## config.mk

```make
export PLATFORM = asap7
export DESIGN_NAME = gshare_pht_flat
export DESIGN_NICKNAME = d
export VERILOG_FILES = /design/src/rtl/gshare_pht_if.sv /design/src/rtl/gshare_pht.sv /design/src/flat_wrapper.sv
export SDC_FILE = /design/constraint.sdc
export NUM_CORES = 1
export LEC_CHECK = 0
export BUFFER_PORTS_ARGS = -buffer_cell BUFx4_ASAP7_75t_R
export CAP_MARGIN = 20
export CORE_MARGIN = 1
export CORE_UTILIZATION = 34
export CORNER = TC
export DETAILED_ROUTE_END_ITERATION = 12
export SYNTH_ARGS = -nofsm -noshare
export SYNTH_HDL_FRONTEND = slang
export SYNTH_SLANG_ARGS = --single-unit
```

## constraint.sdc

```tcl
# times in ps, capacitances in fF
create_clock -name clk -period 1150 [get_ports clk]
set_input_delay 57.5 -clock clk [delete_from_list [all_inputs] [get_ports clk]]
set_output_delay 57.5 -clock clk [all_outputs]
set_load 2 [all_outputs]
```

## src/rtl/gshare_pht_if.sv

```systemverilog
// Fetch-side prediction and execute-side resolution signals of the gshare predictor.
// The master is the pipeline; the slave is the predictor.
interface gshare_pht_if #(
    parameter int IDX_WIDTH  = 7,
    parameter int HIST_WIDTH = 7
);
    logic [31:0]           pred_pc;
    logic                  pred_taken;
    logic [IDX_WIDTH-1:0]  pred_idx;
    logic                  upd_valid;
    logic [IDX_WIDTH-1:0]  upd_idx;
    logic                  upd_taken;
    logic                  upd_pred;
    logic [HIST_WIDTH-1:0] ghr;
    logic [31:0]           num_branches;
    logic [31:0]           num_mispredicts;

    modport master (
        output pred_pc, upd_valid, upd_idx, upd_taken, upd_pred,
        input  pred_taken, pred_idx, ghr, num_branches, num_mispredicts
    );

    modport slave (
        input  pred_pc, upd_valid, upd_idx, upd_taken, upd_pred,
        output pred_taken, pred_idx, ghr, num_branches, num_mispredicts
    );
endinterface

```

## src/rtl/gshare_pht.sv

```systemverilog
// Gshare direction predictor: 2-bit counter table indexed by PC xor global history,
// zero-latency lookup and single-port resolution update with statistics.
module gshare_pht #(
    parameter int IDX_WIDTH  = 7,
    parameter int HIST_WIDTH = 7
) (
    input  logic        clk,
    input  logic        rst,
    gshare_pht_if.slave bus
);
    localparam int DEPTH = 1 << IDX_WIDTH;

    logic [1:0]            pht [DEPTH];
    logic [HIST_WIDTH-1:0] ghr_q;
    logic [HIST_WIDTH-1:0] ghr_next;
    logic [31:0]           branches_q;
    logic [31:0]           mispredicts_q;
    logic [IDX_WIDTH-1:0]  ghr_ext;
    logic [IDX_WIDTH-1:0]  lookup_idx;
    logic [1:0]            upd_cur;
    logic [1:0]            upd_next;
    logic                  unused_pc_bits;

    assign ghr_ext    = IDX_WIDTH'(ghr_q);
    assign lookup_idx = bus.pred_pc[IDX_WIDTH+1:2] ^ ghr_ext;

    assign bus.pred_idx        = lookup_idx;
    assign bus.pred_taken      = pht[lookup_idx][1];
    assign bus.ghr             = ghr_q;
    assign bus.num_branches    = branches_q;
    assign bus.num_mispredicts = mispredicts_q;

    assign unused_pc_bits = ^{bus.pred_pc[31:IDX_WIDTH+2], bus.pred_pc[1:0]};

    // Saturating step toward the resolved direction.
    always_comb begin
        upd_cur  = pht[bus.upd_idx];
        upd_next = upd_cur;
        if (bus.upd_taken) begin
            if (upd_cur != 2'b11) upd_next = upd_cur + 2'b01;
        end else begin
            if (upd_cur != 2'b00) upd_next = upd_cur - 2'b01;
        end
    end

    if (HIST_WIDTH == 1) begin : g_hist_one
        assign ghr_next = bus.upd_taken;
    end else begin : g_hist_many
        assign ghr_next = {ghr_q[HIST_WIDTH-2:0], bus.upd_taken};
    end

    always_ff @(posedge clk) begin
        if (rst) begin
            for (int i = 0; i < DEPTH; i++) begin
                pht[i] <= 2'b01;
            end
            ghr_q         <= '0;
            branches_q    <= '0;
            mispredicts_q <= '0;
        end else if (bus.upd_valid) begin
            pht[bus.upd_idx] <= upd_next;
            ghr_q            <= ghr_next;
            branches_q       <= branches_q + 32'd1;
            if (bus.upd_pred != bus.upd_taken) begin
                mispredicts_q <= mispredicts_q + 32'd1;
            end
        end
    end
endmodule
```

## src/flat_wrapper.sv

```systemverilog
// flat-port wrapper written by rule: the top's interface ports become plain ports
module gshare_pht_flat 
#(
    parameter int IDX_WIDTH  = 7,
    parameter int HIST_WIDTH = 7
)
  (clk, rst, bus_pred_pc, bus_upd_valid, bus_upd_idx, bus_upd_taken, bus_upd_pred, bus_pred_taken, bus_pred_idx, bus_ghr, bus_num_branches, bus_num_mispredicts);
  gshare_pht_if #(.IDX_WIDTH(IDX_WIDTH), .HIST_WIDTH(HIST_WIDTH)) bus_i ();
  input  logic clk;
  input  logic rst;
  input wire logic [$bits(bus_i.pred_pc)-1:0] bus_pred_pc;
  input wire logic [$bits(bus_i.upd_valid)-1:0] bus_upd_valid;
  input wire logic [$bits(bus_i.upd_idx)-1:0] bus_upd_idx;
  input wire logic [$bits(bus_i.upd_taken)-1:0] bus_upd_taken;
  input wire logic [$bits(bus_i.upd_pred)-1:0] bus_upd_pred;
  output wire logic [$bits(bus_i.pred_taken)-1:0] bus_pred_taken;
  output wire logic [$bits(bus_i.pred_idx)-1:0] bus_pred_idx;
  output wire logic [$bits(bus_i.ghr)-1:0] bus_ghr;
  output wire logic [$bits(bus_i.num_branches)-1:0] bus_num_branches;
  output wire logic [$bits(bus_i.num_mispredicts)-1:0] bus_num_mispredicts;
  assign bus_i.pred_pc = bus_pred_pc;
  assign bus_i.upd_valid = bus_upd_valid;
  assign bus_i.upd_idx = bus_upd_idx;
  assign bus_i.upd_taken = bus_upd_taken;
  assign bus_i.upd_pred = bus_upd_pred;
  assign bus_pred_taken = bus_i.pred_taken;
  assign bus_pred_idx = bus_i.pred_idx;
  assign bus_ghr = bus_i.ghr;
  assign bus_num_branches = bus_i.num_branches;
  assign bus_num_mispredicts = bus_i.num_mispredicts;
  gshare_pht #(.IDX_WIDTH(IDX_WIDTH), .HIST_WIDTH(HIST_WIDTH)) u_core (.clk(clk), .rst(rst), .bus(bus_i));
endmodule
```

==> results of run 1 <==
[where the power goes]
| group | internal, mW | leakage (nW) | switching (mW) |
|---|---|---|---|
| clock | 0.150 | 13.0 | 0.129 |
| sequential | 0.339 | 70.7 | 0.00163 |
| combinational | 0.0417 | 252 | 0.107 |
| total | 0.531 | 336 | 0.238 |
[routing by layer]
| metal | part of all wire [%] | routed length, microns | global-route usage (%) | vias to the layer above |
|---|---|---|---|---|
| M7 | 0 | 0 | 0 | - |
| M6 | 0 | 0 | 0 | 0 |
| M5 | 1.7 | 166 | 1.15 | 0 |
| M4 | 12 | 1200 | 1.66 | 139 |
| M3 | 48 | 4680 | 19.0 | 2281 |
| M2 | 38 | 3700 | 23.6 | 15402 |
| M1 | - | - | - | 10519 |
[layout make-up]
class / count / area, sq um / area share (%)
Inverter: 268 / 11.8 / 3.27
Multi-Input combinational cell: 2109 / 223 / 61.7
Tap cell: 298 / 8.69 / 2.40
Clock inverter: 2 / 0.219 / 0.0604
Clock buffer: 35 / 8.34 / 2.30
Timing Repair Buffer: 131 / 14.2 / 3.93
Sequential cell: 327 / 95.4 / 26.3
[state kept, by name (all words and copies together) (netlist names)]
register,flops
u_core.bus.num_mispredicts,32
u_core.bus.num_branches,32
u_core.pht,256
u_core.bus.ghr,7
[critical path, stage by stage (launching register included)]
cell and delay [ps]:
DFFHQNx1 61, XOR2x2 95, INVx1 102, BUFx3 66
OA211x2 55, OA21x2 26, AO21x1 29, OA211x2 35
OA33x2 40, OA211x2 40, BUFx4 30
[cell families (layout without fill, tap and decap cells)]
kind of cell | Yosys count | in the layout | share of synthesized area, %
AOI/OAI and AO/OA | 589 | 589 | 21.8
xor gates and xnor gates | 38 | 38 | 1.73
buffers and inverters | 589 | 436 | 10.2
DFF | 327 | 327 | 26.9
and+or+nand+nor | 1482 | 1482 | 39.4
[per-stage QoR]
step	setup WS [ps]	area [sq um]	hold slack, ps
after floorplan	724	355	57.0
final	390	362	22.7
after global placement	399	353	60.8
after CTS	398	361	14.3
after global routing	375	362	17.3
after detailed placement	397	353	60.7
[cell usage in the layout (no fill, tap or decap), types with 5 or more instances in the layout]
| cell type | netlist | layout |
|---|---|---|
| BUFx10 | 0 | 8 |
| AND4x1 | 10 | 10 |
| AOI211x1 | 15 | 15 |
| NAND2x1 | 210 | 210 |
| AND2x2 | 184 | 184 |
| XOR2x2 | 6 | 6 |
| OR2x2 | 68 | 68 |
| OR3x1 | 595 | 595 |
| AOI21x1 | 15 | 15 |
| OA222x2 | 6 | 6 |
| INVx1 | 266 | 264 |
| OAI22x1 | 5 | 5 |
| AO32x1 | 6 | 6 |
| NAND3x1 | 125 | 125 |
| XNOR2x2 | 28 | 28 |
| BUFx6f | 5 | 5 |
| OR4x1 | 30 | 30 |
| AO21x1 | 69 | 69 |
| OA21x2 | 38 | 38 |
| OA211x2 | 109 | 109 |
| NOR2x1 | 59 | 59 |
| AO221x1 | 270 | 269 |
| AND3x1 | 186 | 186 |
| AO31x2 | 5 | 5 |
| OAI21x1 | 27 | 27 |
| BUFx16f | 0 | 19 |
| OR5x1 | 13 | 13 |
| DFFHQNx1 | 327 | 327 |
| BUFx4 | 0 | 95 |
| BUFx3 | 29 | 23 |
| BUFx2 | 285 | 6 |
[how the worst min path moves through the flow]
stage	start	to	cells after the start
6_report	bus_upd_valid	u_core.bus.ghr[5]	2
5_1_grt	bus_upd_valid	u_core.bus.ghr[4]	2
4_1_cts	bus_upd_valid	u_core.bus.ghr[5]	2
3_5_place_dp	u_core.bus.num_branches[23]	u_core.bus.num_branches[23]	1
3_3_place_gp	u_core.bus.num_branches[23]	u_core.bus.num_branches[23]	1
2_1_floorplan	u_core.bus.num_branches[23]	u_core.bus.num_branches[23]	1
==> flow_metrics.py, run 1 <==
metrics = {
    "die": {
        "io-pin-count": 123,
        "fp.dieW_microns": 34.3,
        "rows": 119,
        "die_y_microns": 34.3,
        "fp.coreArea_sq_um": 1040,
        "initial_utilization_pct": 34.3,
        "die_area_sq_um": 1180,
    },
    "setup_path": {
        "r2r-end": "u_core.pht[87][0]",
        "worst_r2r_startpoint": "u_core.pht[113][0]",
        "endpoint": "bus_pred_taken",
        "critical_path.max_fanout": 33,
        "startpoint": "u_core.bus.ghr[1]",
        "r2r_setup_slack_ps": 617,
        "worst-setup-path-type": "register to primary output",
        "arrival_ps": 703,
        "start_kind": "register",
        "required_ps": 1093,
        "worstSetupEndpointType": "primary output",
        "rr_worst_depth": 9,
    },
    "clock_network": {
        "postCtsHoldBufs": 0,
        "htreeDepth": 1,
        "cts-resized-gates": 0,
        "clock_tree.root_cell": "BUFx8",
        "cts.sinks": 327,
        "cts_max_path_buffers": 3,
        "cts_made_buffers": 21,
        "clk_latency_ps": 99,
        "post_cts.repair.setup_buffers": 0,
        "cts_tree": "built",
        "path_clk_slew_ps": 17,
    },
    "detailed_routing": {
        "wl_mm": 9.74,
        "drtIter0Drc": 1292,
        "routed-via-count": 28341,
        "route.detailed.drc": 0,
        "avgRoutedWirePerCell_microns": 3.07,
        "via_per_inst": 8.94,
        "ant_nets": 0,
        "firstDrtPassIters": 7,
    },
    "global_route": {
        "grt_usage_pct": 9.38,
        "grt_pass1_wl_mm": 14.0,
        "grt.overflow.total": 0,
        "grt_pass1_vias": 23556,
        "grt_max_degree": 218,
    },
    "synthesis": {
        "yosysTopAreaCellShare_pct": 26.9,
        "ys_async_sr_fraction_pct": 0,
        "ys_seq_elements": 327,
        "postSynthCellCount": 3025,
        "ys_top_cells_by_count": "OR3x1, DFFHQNx1, BUFx2, AO221x1, INVx1",
        "syn-num-nets": 3069,
        "mappedNetlistArea_sq_um": 355,
        "ys_seq_area_share_pct": 26.9,
        "ys_types": 41,
        "synthTopCellsByArea": "DFFHQNx1, OR3x1, AO221x1",
        "ys.flop_type": "DFFHQNx1",
        "yosysWarningCount": 1,
        "synth_most_common_cell": "OR3x1",
        "yosysTopAreaCell": "DFFHQNx1",
        "syn_area_per_cell_sq_um": 0.117,
    },
    "sta": {
        "relSlewSlack_pct": 18.8,
        "slew_viol_final": 0,
        "fmax_mhz": 1320,
        "rsz0062_at_grt": "no",
        "clock-skew-final_ps": 12.9,
        "final-hold-violation-count": 0,
        "worst_pin_slew_ps": 260,
        "tns_ps": 0,
        "fin_crit_ps": 760,
        "min_period_over_period_pct": 66.1,
        "setup_viol": 0,
    },
    "layout": {
        "layout-drive-gt1-share_pct": 22.0,
        "nNetsFinal": 2902,
        "area_growth_pct": 2.05,
        "fillers": 4971,
        "fin_cells": 3170,
        "final_util_pct": 35.0,
        "antenna_cells": 0,
    },
    "worst_hold_path": {
        "min_path_type": "primary input to register",
    },
    "placed_design": {
        "numPortBuffers": 97,
        "placed_cells": 3131,
        "place_congestion": 0.563,
        "place_hpwl_mm": 5.70,
    },
    "power": {
        "power_density_nw_per_um2": 2120,
        "fin_total_pwr_uw": 769,
        "vdd_drop_max_v": 0.00164,
        "p_leak_nw": 336,
    },
    "run_status": {
        "status": "completed",
    },
    "job": {
        "cap_violations": 0,
    },
}
(Power assumes the default switching activity.)
==> run 2: changes to the inputs <==
==> constraint.sdc (replaced) <==
# times in ps, capacitances in fF
create_clock -name clk -period 770 [get_ports clk]
set_input_delay 38.5 -clock clk [delete_from_list [all_inputs] [get_ports clk]]
set_output_delay 38.5 -clock clk [all_outputs]
set_load 2 [all_outputs]
==> flow_metrics.py, run 2 (synthesized netlist as in run 1, its figures left out) <==
metrics = {
    "run_status": {
        "status": "complete, but fails checks",
        "violations": "max-slew violations",
    },
    "setup_path": {
        "cpPeakStageDelay_ps": 118,
        "cp_num_buf_inv": 2,
        "worst-setup-path-type": "register to primary output",
        "critical_path.max_fanout": 19,
        "worstPathCellList": "XOR2x2 -> INVx1 -> OA21x2 -> AO21x1 -> OA211x2 -> OA33x2 -> OA211x2 -> BUFx4",
        "slowest_stage": "INVx1",
        "worstSetupEndpointType": "primary output",
        "start_kind": "register",
        "arrival_ps": 600,
        "required_ps": 732,
        "cp_common_cell": "OA211x2",
        "cp_top_family": "compound AO/OA/AOI/OAI gates",
    },
    "die": {
        "io-pin-count": 123,
        "die_y_microns": 34.3,
        "fp.coreArea_sq_um": 1040,
        "die_area_sq_um": 1180,
        "fp.dieW_microns": 34.3,
        "initial_utilization_pct": 34.3,
        "rows": 119,
    },
    "power": {
        "swShare_pct": 30.9,
        "p_sw_uw": 355,
        "seqPwrFrac_pct": 44.3,
        "clockPowerShare_pct": 36.3,
        "fin_total_pwr_mw": 1.15,
        "internal-power_uw": 794,
        "vdd_drop_max_v": 0.00242,
        "p_leak_nw": 337,
        "power_density_nw_per_um2": 3170,
        "pwr-share-comb_pct": 19.4,
    },
    "placed_design": {
        "place_congestion": 0.565,
        "dpl_worst_slack_ps": 158,
        "place_hpwl_mm": 5.80,
        "numPortBuffers": 97,
        "placed_cells": 3140,
    },
    "sta": {
        "relSlewSlack_pct": -7.73,
        "setup_viol": 0,
        "setup_ws_ps": 131,
        "final-hold-violation-count": 0,
        "worst_pin_slew_ps": 345,
        "rsz0062_at_grt": "no",
        "min_period_over_period_pct": 83.0,
        "fin_hold_ws_ps": 6.56,
        "clock-skew-final_ps": 11.5,
        "fin_crit_ps": 639,
        "tns_ps": 0,
        "fmax_mhz": 1570,
        "slew_viol_final": 36,
    },
    "global_route": {
        "grt_use_m4_pct": 1.98,
        "grt_usage_pct": 9.32,
        "m3_usage_pct": 18.7,
        "busiest_layer": "M2",
        "grt.overflow.total": 0,
        "grt_pass1_wl_mm": 14.0,
        "grt_max_degree": 179,
        "grt_use_m2_pct": 23.5,
        "grt_pass1_vias": 23463,
    },
    "layout": {
        "final_common_cell": "OR3x1",
        "nNetsFinal": 2911,
        "area_growth_pct": 2.35,
        "layout-drive-gt1-share_pct": 22.2,
        "fillers": 4989,
        "fin_cells": 3177,
        "antenna_cells": 0,
        "regMostFlops": "u_core.pht",
        "largest_reg_flops": 256,
        "most-common-layout-cells": "OR3x1, DFFHQNx1, AO221x1",
    },
    "clock_network": {
        "clock_tree.root_cell": "BUFx8",
        "cts_max_path_buffers": 3,
        "clk_latency_ps": 98,
        "cts-resized-gates": 0,
        "cts.sinks": 327,
        "path_clk_slew_ps": 17,
        "cts_tree": "built",
        "htreeDepth": 1,
        "cts_made_buffers": 21,
    },
    "detailed_routing": {
        "via_per_inst": 8.97,
        "ant_nets": 0,
        "avgRoutedWirePerCell_microns": 3.04,
        "drtIter0Drc": 1365,
        "route.detailed.drc": 0,
        "wl_mm": 9.66,
        "routed-via-count": 28484,
        "firstDrtPassIters": 5,
    },
    "job": {
        "cap_violations": 0,
    },
    "worst_hold_path": {
        "min_path_type": "primary input to register",
    },
}
==> run 2: worst paths after layout <==
check	depth (start not counted)	slack, ps	from	to
max reg2reg	9	292	u_core.pht[23][0]	u_core.pht[109][0]
min	3	7	rst	u_core.pht[35][1]
max	8	131	u_core.bus.ghr[2]	bus_pred_taken
min reg2reg	1	60	u_core.bus.num_branches[23]	u_core.bus.num_branches[23]
==> run 2: stage by stage <==
stage          util (%)  cell area, sq um
6_report           35.1               363
3_5_place_dp       34.2               354
4_1_cts            35.0               363
5_1_grt            35.1               363
2_1_floorplan         -               355
3_3_place_gp       34.2               354
==> run 2: cell type report <==
class	instances	area (sq um)	share of cell area, %
multi-input cells	2109	223	61.5
inverters	268	11.8	3.26
clock buffers	33	8.24	2.27
flip-flops and latches	327	95.4	26.3
well taps	298	8.69	2.39
clock inverters	2	0.496	0.136
repair buffers	140	15.1	4.17
==> run 2: what timing repair did <==
item,CTS,global route
setup buffers,0,0
endpoints found under the hold margin,8,0
hold buffers,1,0
==> run 2: power by group through the flow <==
stage                     sequential, mW  clock, mW  combinational [mW]
after floorplan                    0.526          0               0.194
after global routing               0.508      0.437               0.230
after CTS                          0.510      0.424               0.219
final                              0.510      0.418               0.223
after detailed placement           0.527          0               0.219
after global placement             0.526          0               0.218
==> run 2: tightest hold or removal path, delay by kind of cell <==
family / cells / cell delay, ps
buffers and inverters: 1 / 30
and+or+nand+nor: 2 / 37
==> run 2: per-layer routing <==
layer / vias to the layer above / part of all wire [%] / wire length (microns)
M1: 10535 / - / -
M2: 15437 / 37 / 3600
M3: 2346 / 48 / 4610
M4: 166 / 13 / 1300
M5: 0 / 1.6 / 151
M6: 0 / 0 / 0
M7: - / 0 / 0
==> run 3: changes to the inputs <==
==> constraint.sdc (replaced) <==
# times in ps, capacitances in fF
create_clock -name clk -period 600 [get_ports clk]
set_input_delay 30 -clock clk [delete_from_list [all_inputs] [get_ports clk]]
set_output_delay 30 -clock clk [all_outputs]
set_load 2 [all_outputs]
==> flow_metrics.py, run 3 (synthesized netlist as in run 1, its figures left out) <==
metrics = {
    "die": {
        "rows": 119,
        "initial_utilization_pct": 34.3,
        "die_area_sq_um": 1180,
        "fp.coreArea_sq_um": 1040,
        "io-pin-count": 123,
        "die_y_microns": 34.3,
        "fp.dieW_microns": 34.3,
    },
    "layout": {
        "area_growth_pct": 2.95,
        "final_common_cell": "OR3x1",
        "stdcell_area_sq_um": 365,
        "antenna_cells": 0,
        "layout-drive-gt1-share_pct": 22.5,
        "largest_reg_flops": 256,
        "regMostFlops": "u_core.pht",
        "most-common-layout-cells": "OR3x1, DFFHQNx1, AO221x1",
        "fin_cells": 3188,
        "nNetsFinal": 2923,
    },
    "power": {
        "internal-power_mw": 1.03,
        "vdd_drop_max_v": 0.00247,
        "swShare_pct": 30.6,
        "p_leak_nw": 341,
        "pwr-share-comb_pct": 19.7,
        "power_density_nw_per_um2": 4070,
        "fin_total_pwr_mw": 1.49,
        "clockPowerShare_pct": 36.3,
        "seqPwrFrac_pct": 44.0,
        "p_sw_uw": 455,
    },
    "setup_path": {
        "required_ps": 570,
        "startpoint": "u_core.bus.ghr[0]",
        "critical_path.max_fanout": 93,
        "worst_r2r_startpoint": "u_core.pht[23][0]",
        "worst-setup-path-type": "register to primary output",
        "start_kind": "register",
        "worstSetupEndpointType": "primary output",
        "arrival_ps": 557,
    },
    "detailed_routing": {
        "drtIter0Drc": 1157,
        "ant_nets": 0,
        "dr_wl_m4_mm": 1.30,
        "wl_m2_mm": 3.64,
        "dr_wl_m3_mm": 4.59,
        "firstDrtPassIters": 5,
        "routed-via-count": 28399,
        "wl_mm": 9.70,
        "route.detailed.drc": 0,
        "via_per_inst": 8.91,
        "avgRoutedWirePerCell_microns": 3.04,
    },
    "global_route": {
        "grt_pass1_vias": 23373,
        "grt.overflow.total": 0,
        "grt_max_degree": 186,
        "grt_pass1_wl_mm": 13.9,
        "grt_usage_pct": 9.31,
    },
    "sta": {
        "slew_viol_final": 23,
        "rsz0062_at_grt": "no",
        "clock-skew-final_ps": 13.3,
        "min_period_over_period_pct": 97.8,
        "fin_crit_ps": 587,
        "worst_pin_slew_ps": 330,
        "final-hold-violation-count": 0,
        "fmax_mhz": 1700,
        "tns_ps": 0,
        "setup_viol": 0,
        "setup_ws_ps": 13.3,
        "relSlewSlack_pct": -3.24,
    },
    "placed_design": {
        "numPortBuffers": 97,
        "place_hpwl_mm": 5.88,
        "dpl_worst_slack_ps": 68.8,
        "place_congestion": 0.579,
        "place_area_sq_um": 356,
        "placed_cells": 3150,
    },
    "run_status": {
        "violations": "max-slew violations",
        "status": "complete, but fails checks",
    },
    "clock_network": {
        "clk_latency_ps": 97,
        "htreeDepth": 1,
        "cts.sinks": 327,
        "cts_tree": "built",
        "post_cts.repair.setup_buffers": 0,
        "clock_tree.root_cell": "BUFx8",
        "path_clk_slew_ps": 16,
        "cts_made_buffers": 21,
        "cts_max_path_buffers": 3,
    },
    "worst_hold_path": {
        "hp-start": "bus_upd_taken",
        "min_path_type": "primary input to register",
    },
    "job": {
        "cap_violations": 0,
    },
}
run 3: repair_timing:
item / CTS / global route
setup endpoints to repair: 0 / 1
hold buffers: 3 / 1
endpoints found under the hold margin: 12 / 1
resized for setup: 0 / 1
run 3: worst paths after layout:
kind / to / slack, ps / cells after the start
hold / removal: u_core.bus.num_mispredicts[5] / 15 / 5
setup reg to reg: u_core.pht[77][0] / 103 / 9
setup / recovery: bus_pred_taken / 13 / 9
hold reg to reg: u_core.bus.num_branches[23] / 60 / 1
run 3: per-layer routing:
metal / GRT usage (%) / up-vias / share of wire, %
M7: 0 / - / 0
M6: 0 / 0 / 0
M5: 1.14 / 0 / 1.7
M4: 1.87 / 146 / 13
M3: 18.6 / 2311 / 47
M2: 23.5 / 15383 / 38
M1: - / 10559 / -
run 3: worst max-delay path, stage by stage (launching register included):
cell and delay [ps]:
DFFHQNx1 61, XOR2x2 45, BUFx6f 59, OA211x2 54, AOI211x1 12, OR3x1 36
OA211x2 40, OA33x2 41, OA211x2 41, BUFx4 30
run 3: power groups by stage:
| stage | Sequential (mW) | Combinational [mW] | Clock, mW |
|---|---|---|---|
| CTS | 0.655 | 0.291 | 0.544 |
| floorplan | 0.675 | 0.249 | 0 |
| global route | 0.652 | 0.303 | 0.563 |
| finish | 0.654 | 0.293 | 0.539 |
| global placement | 0.676 | 0.289 | 0 |
| detailed placement | 0.676 | 0.290 | 0 |
run 3: area by class of cell:
cell class | instances | area [sq um]
sequential | 327 | 95.4
multi-input combinational | 2109 | 223
tap | 298 | 8.69
clock buffer | 32 | 8.35
timing repair buffer | 152 | 17.2
fill | 5080 | 670
inverter | 268 | 11.9
clock inverter | 2 | 0.423
run 3: stage by stage:
step	utilization [%]	hold slack, ps
after floorplan	-	57.0
after global placement	34.4	59.9
after detailed placement	34.4	60.9
after CTS	35.3	2.25
after global routing	35.3	9.96
final	35.3	15.2
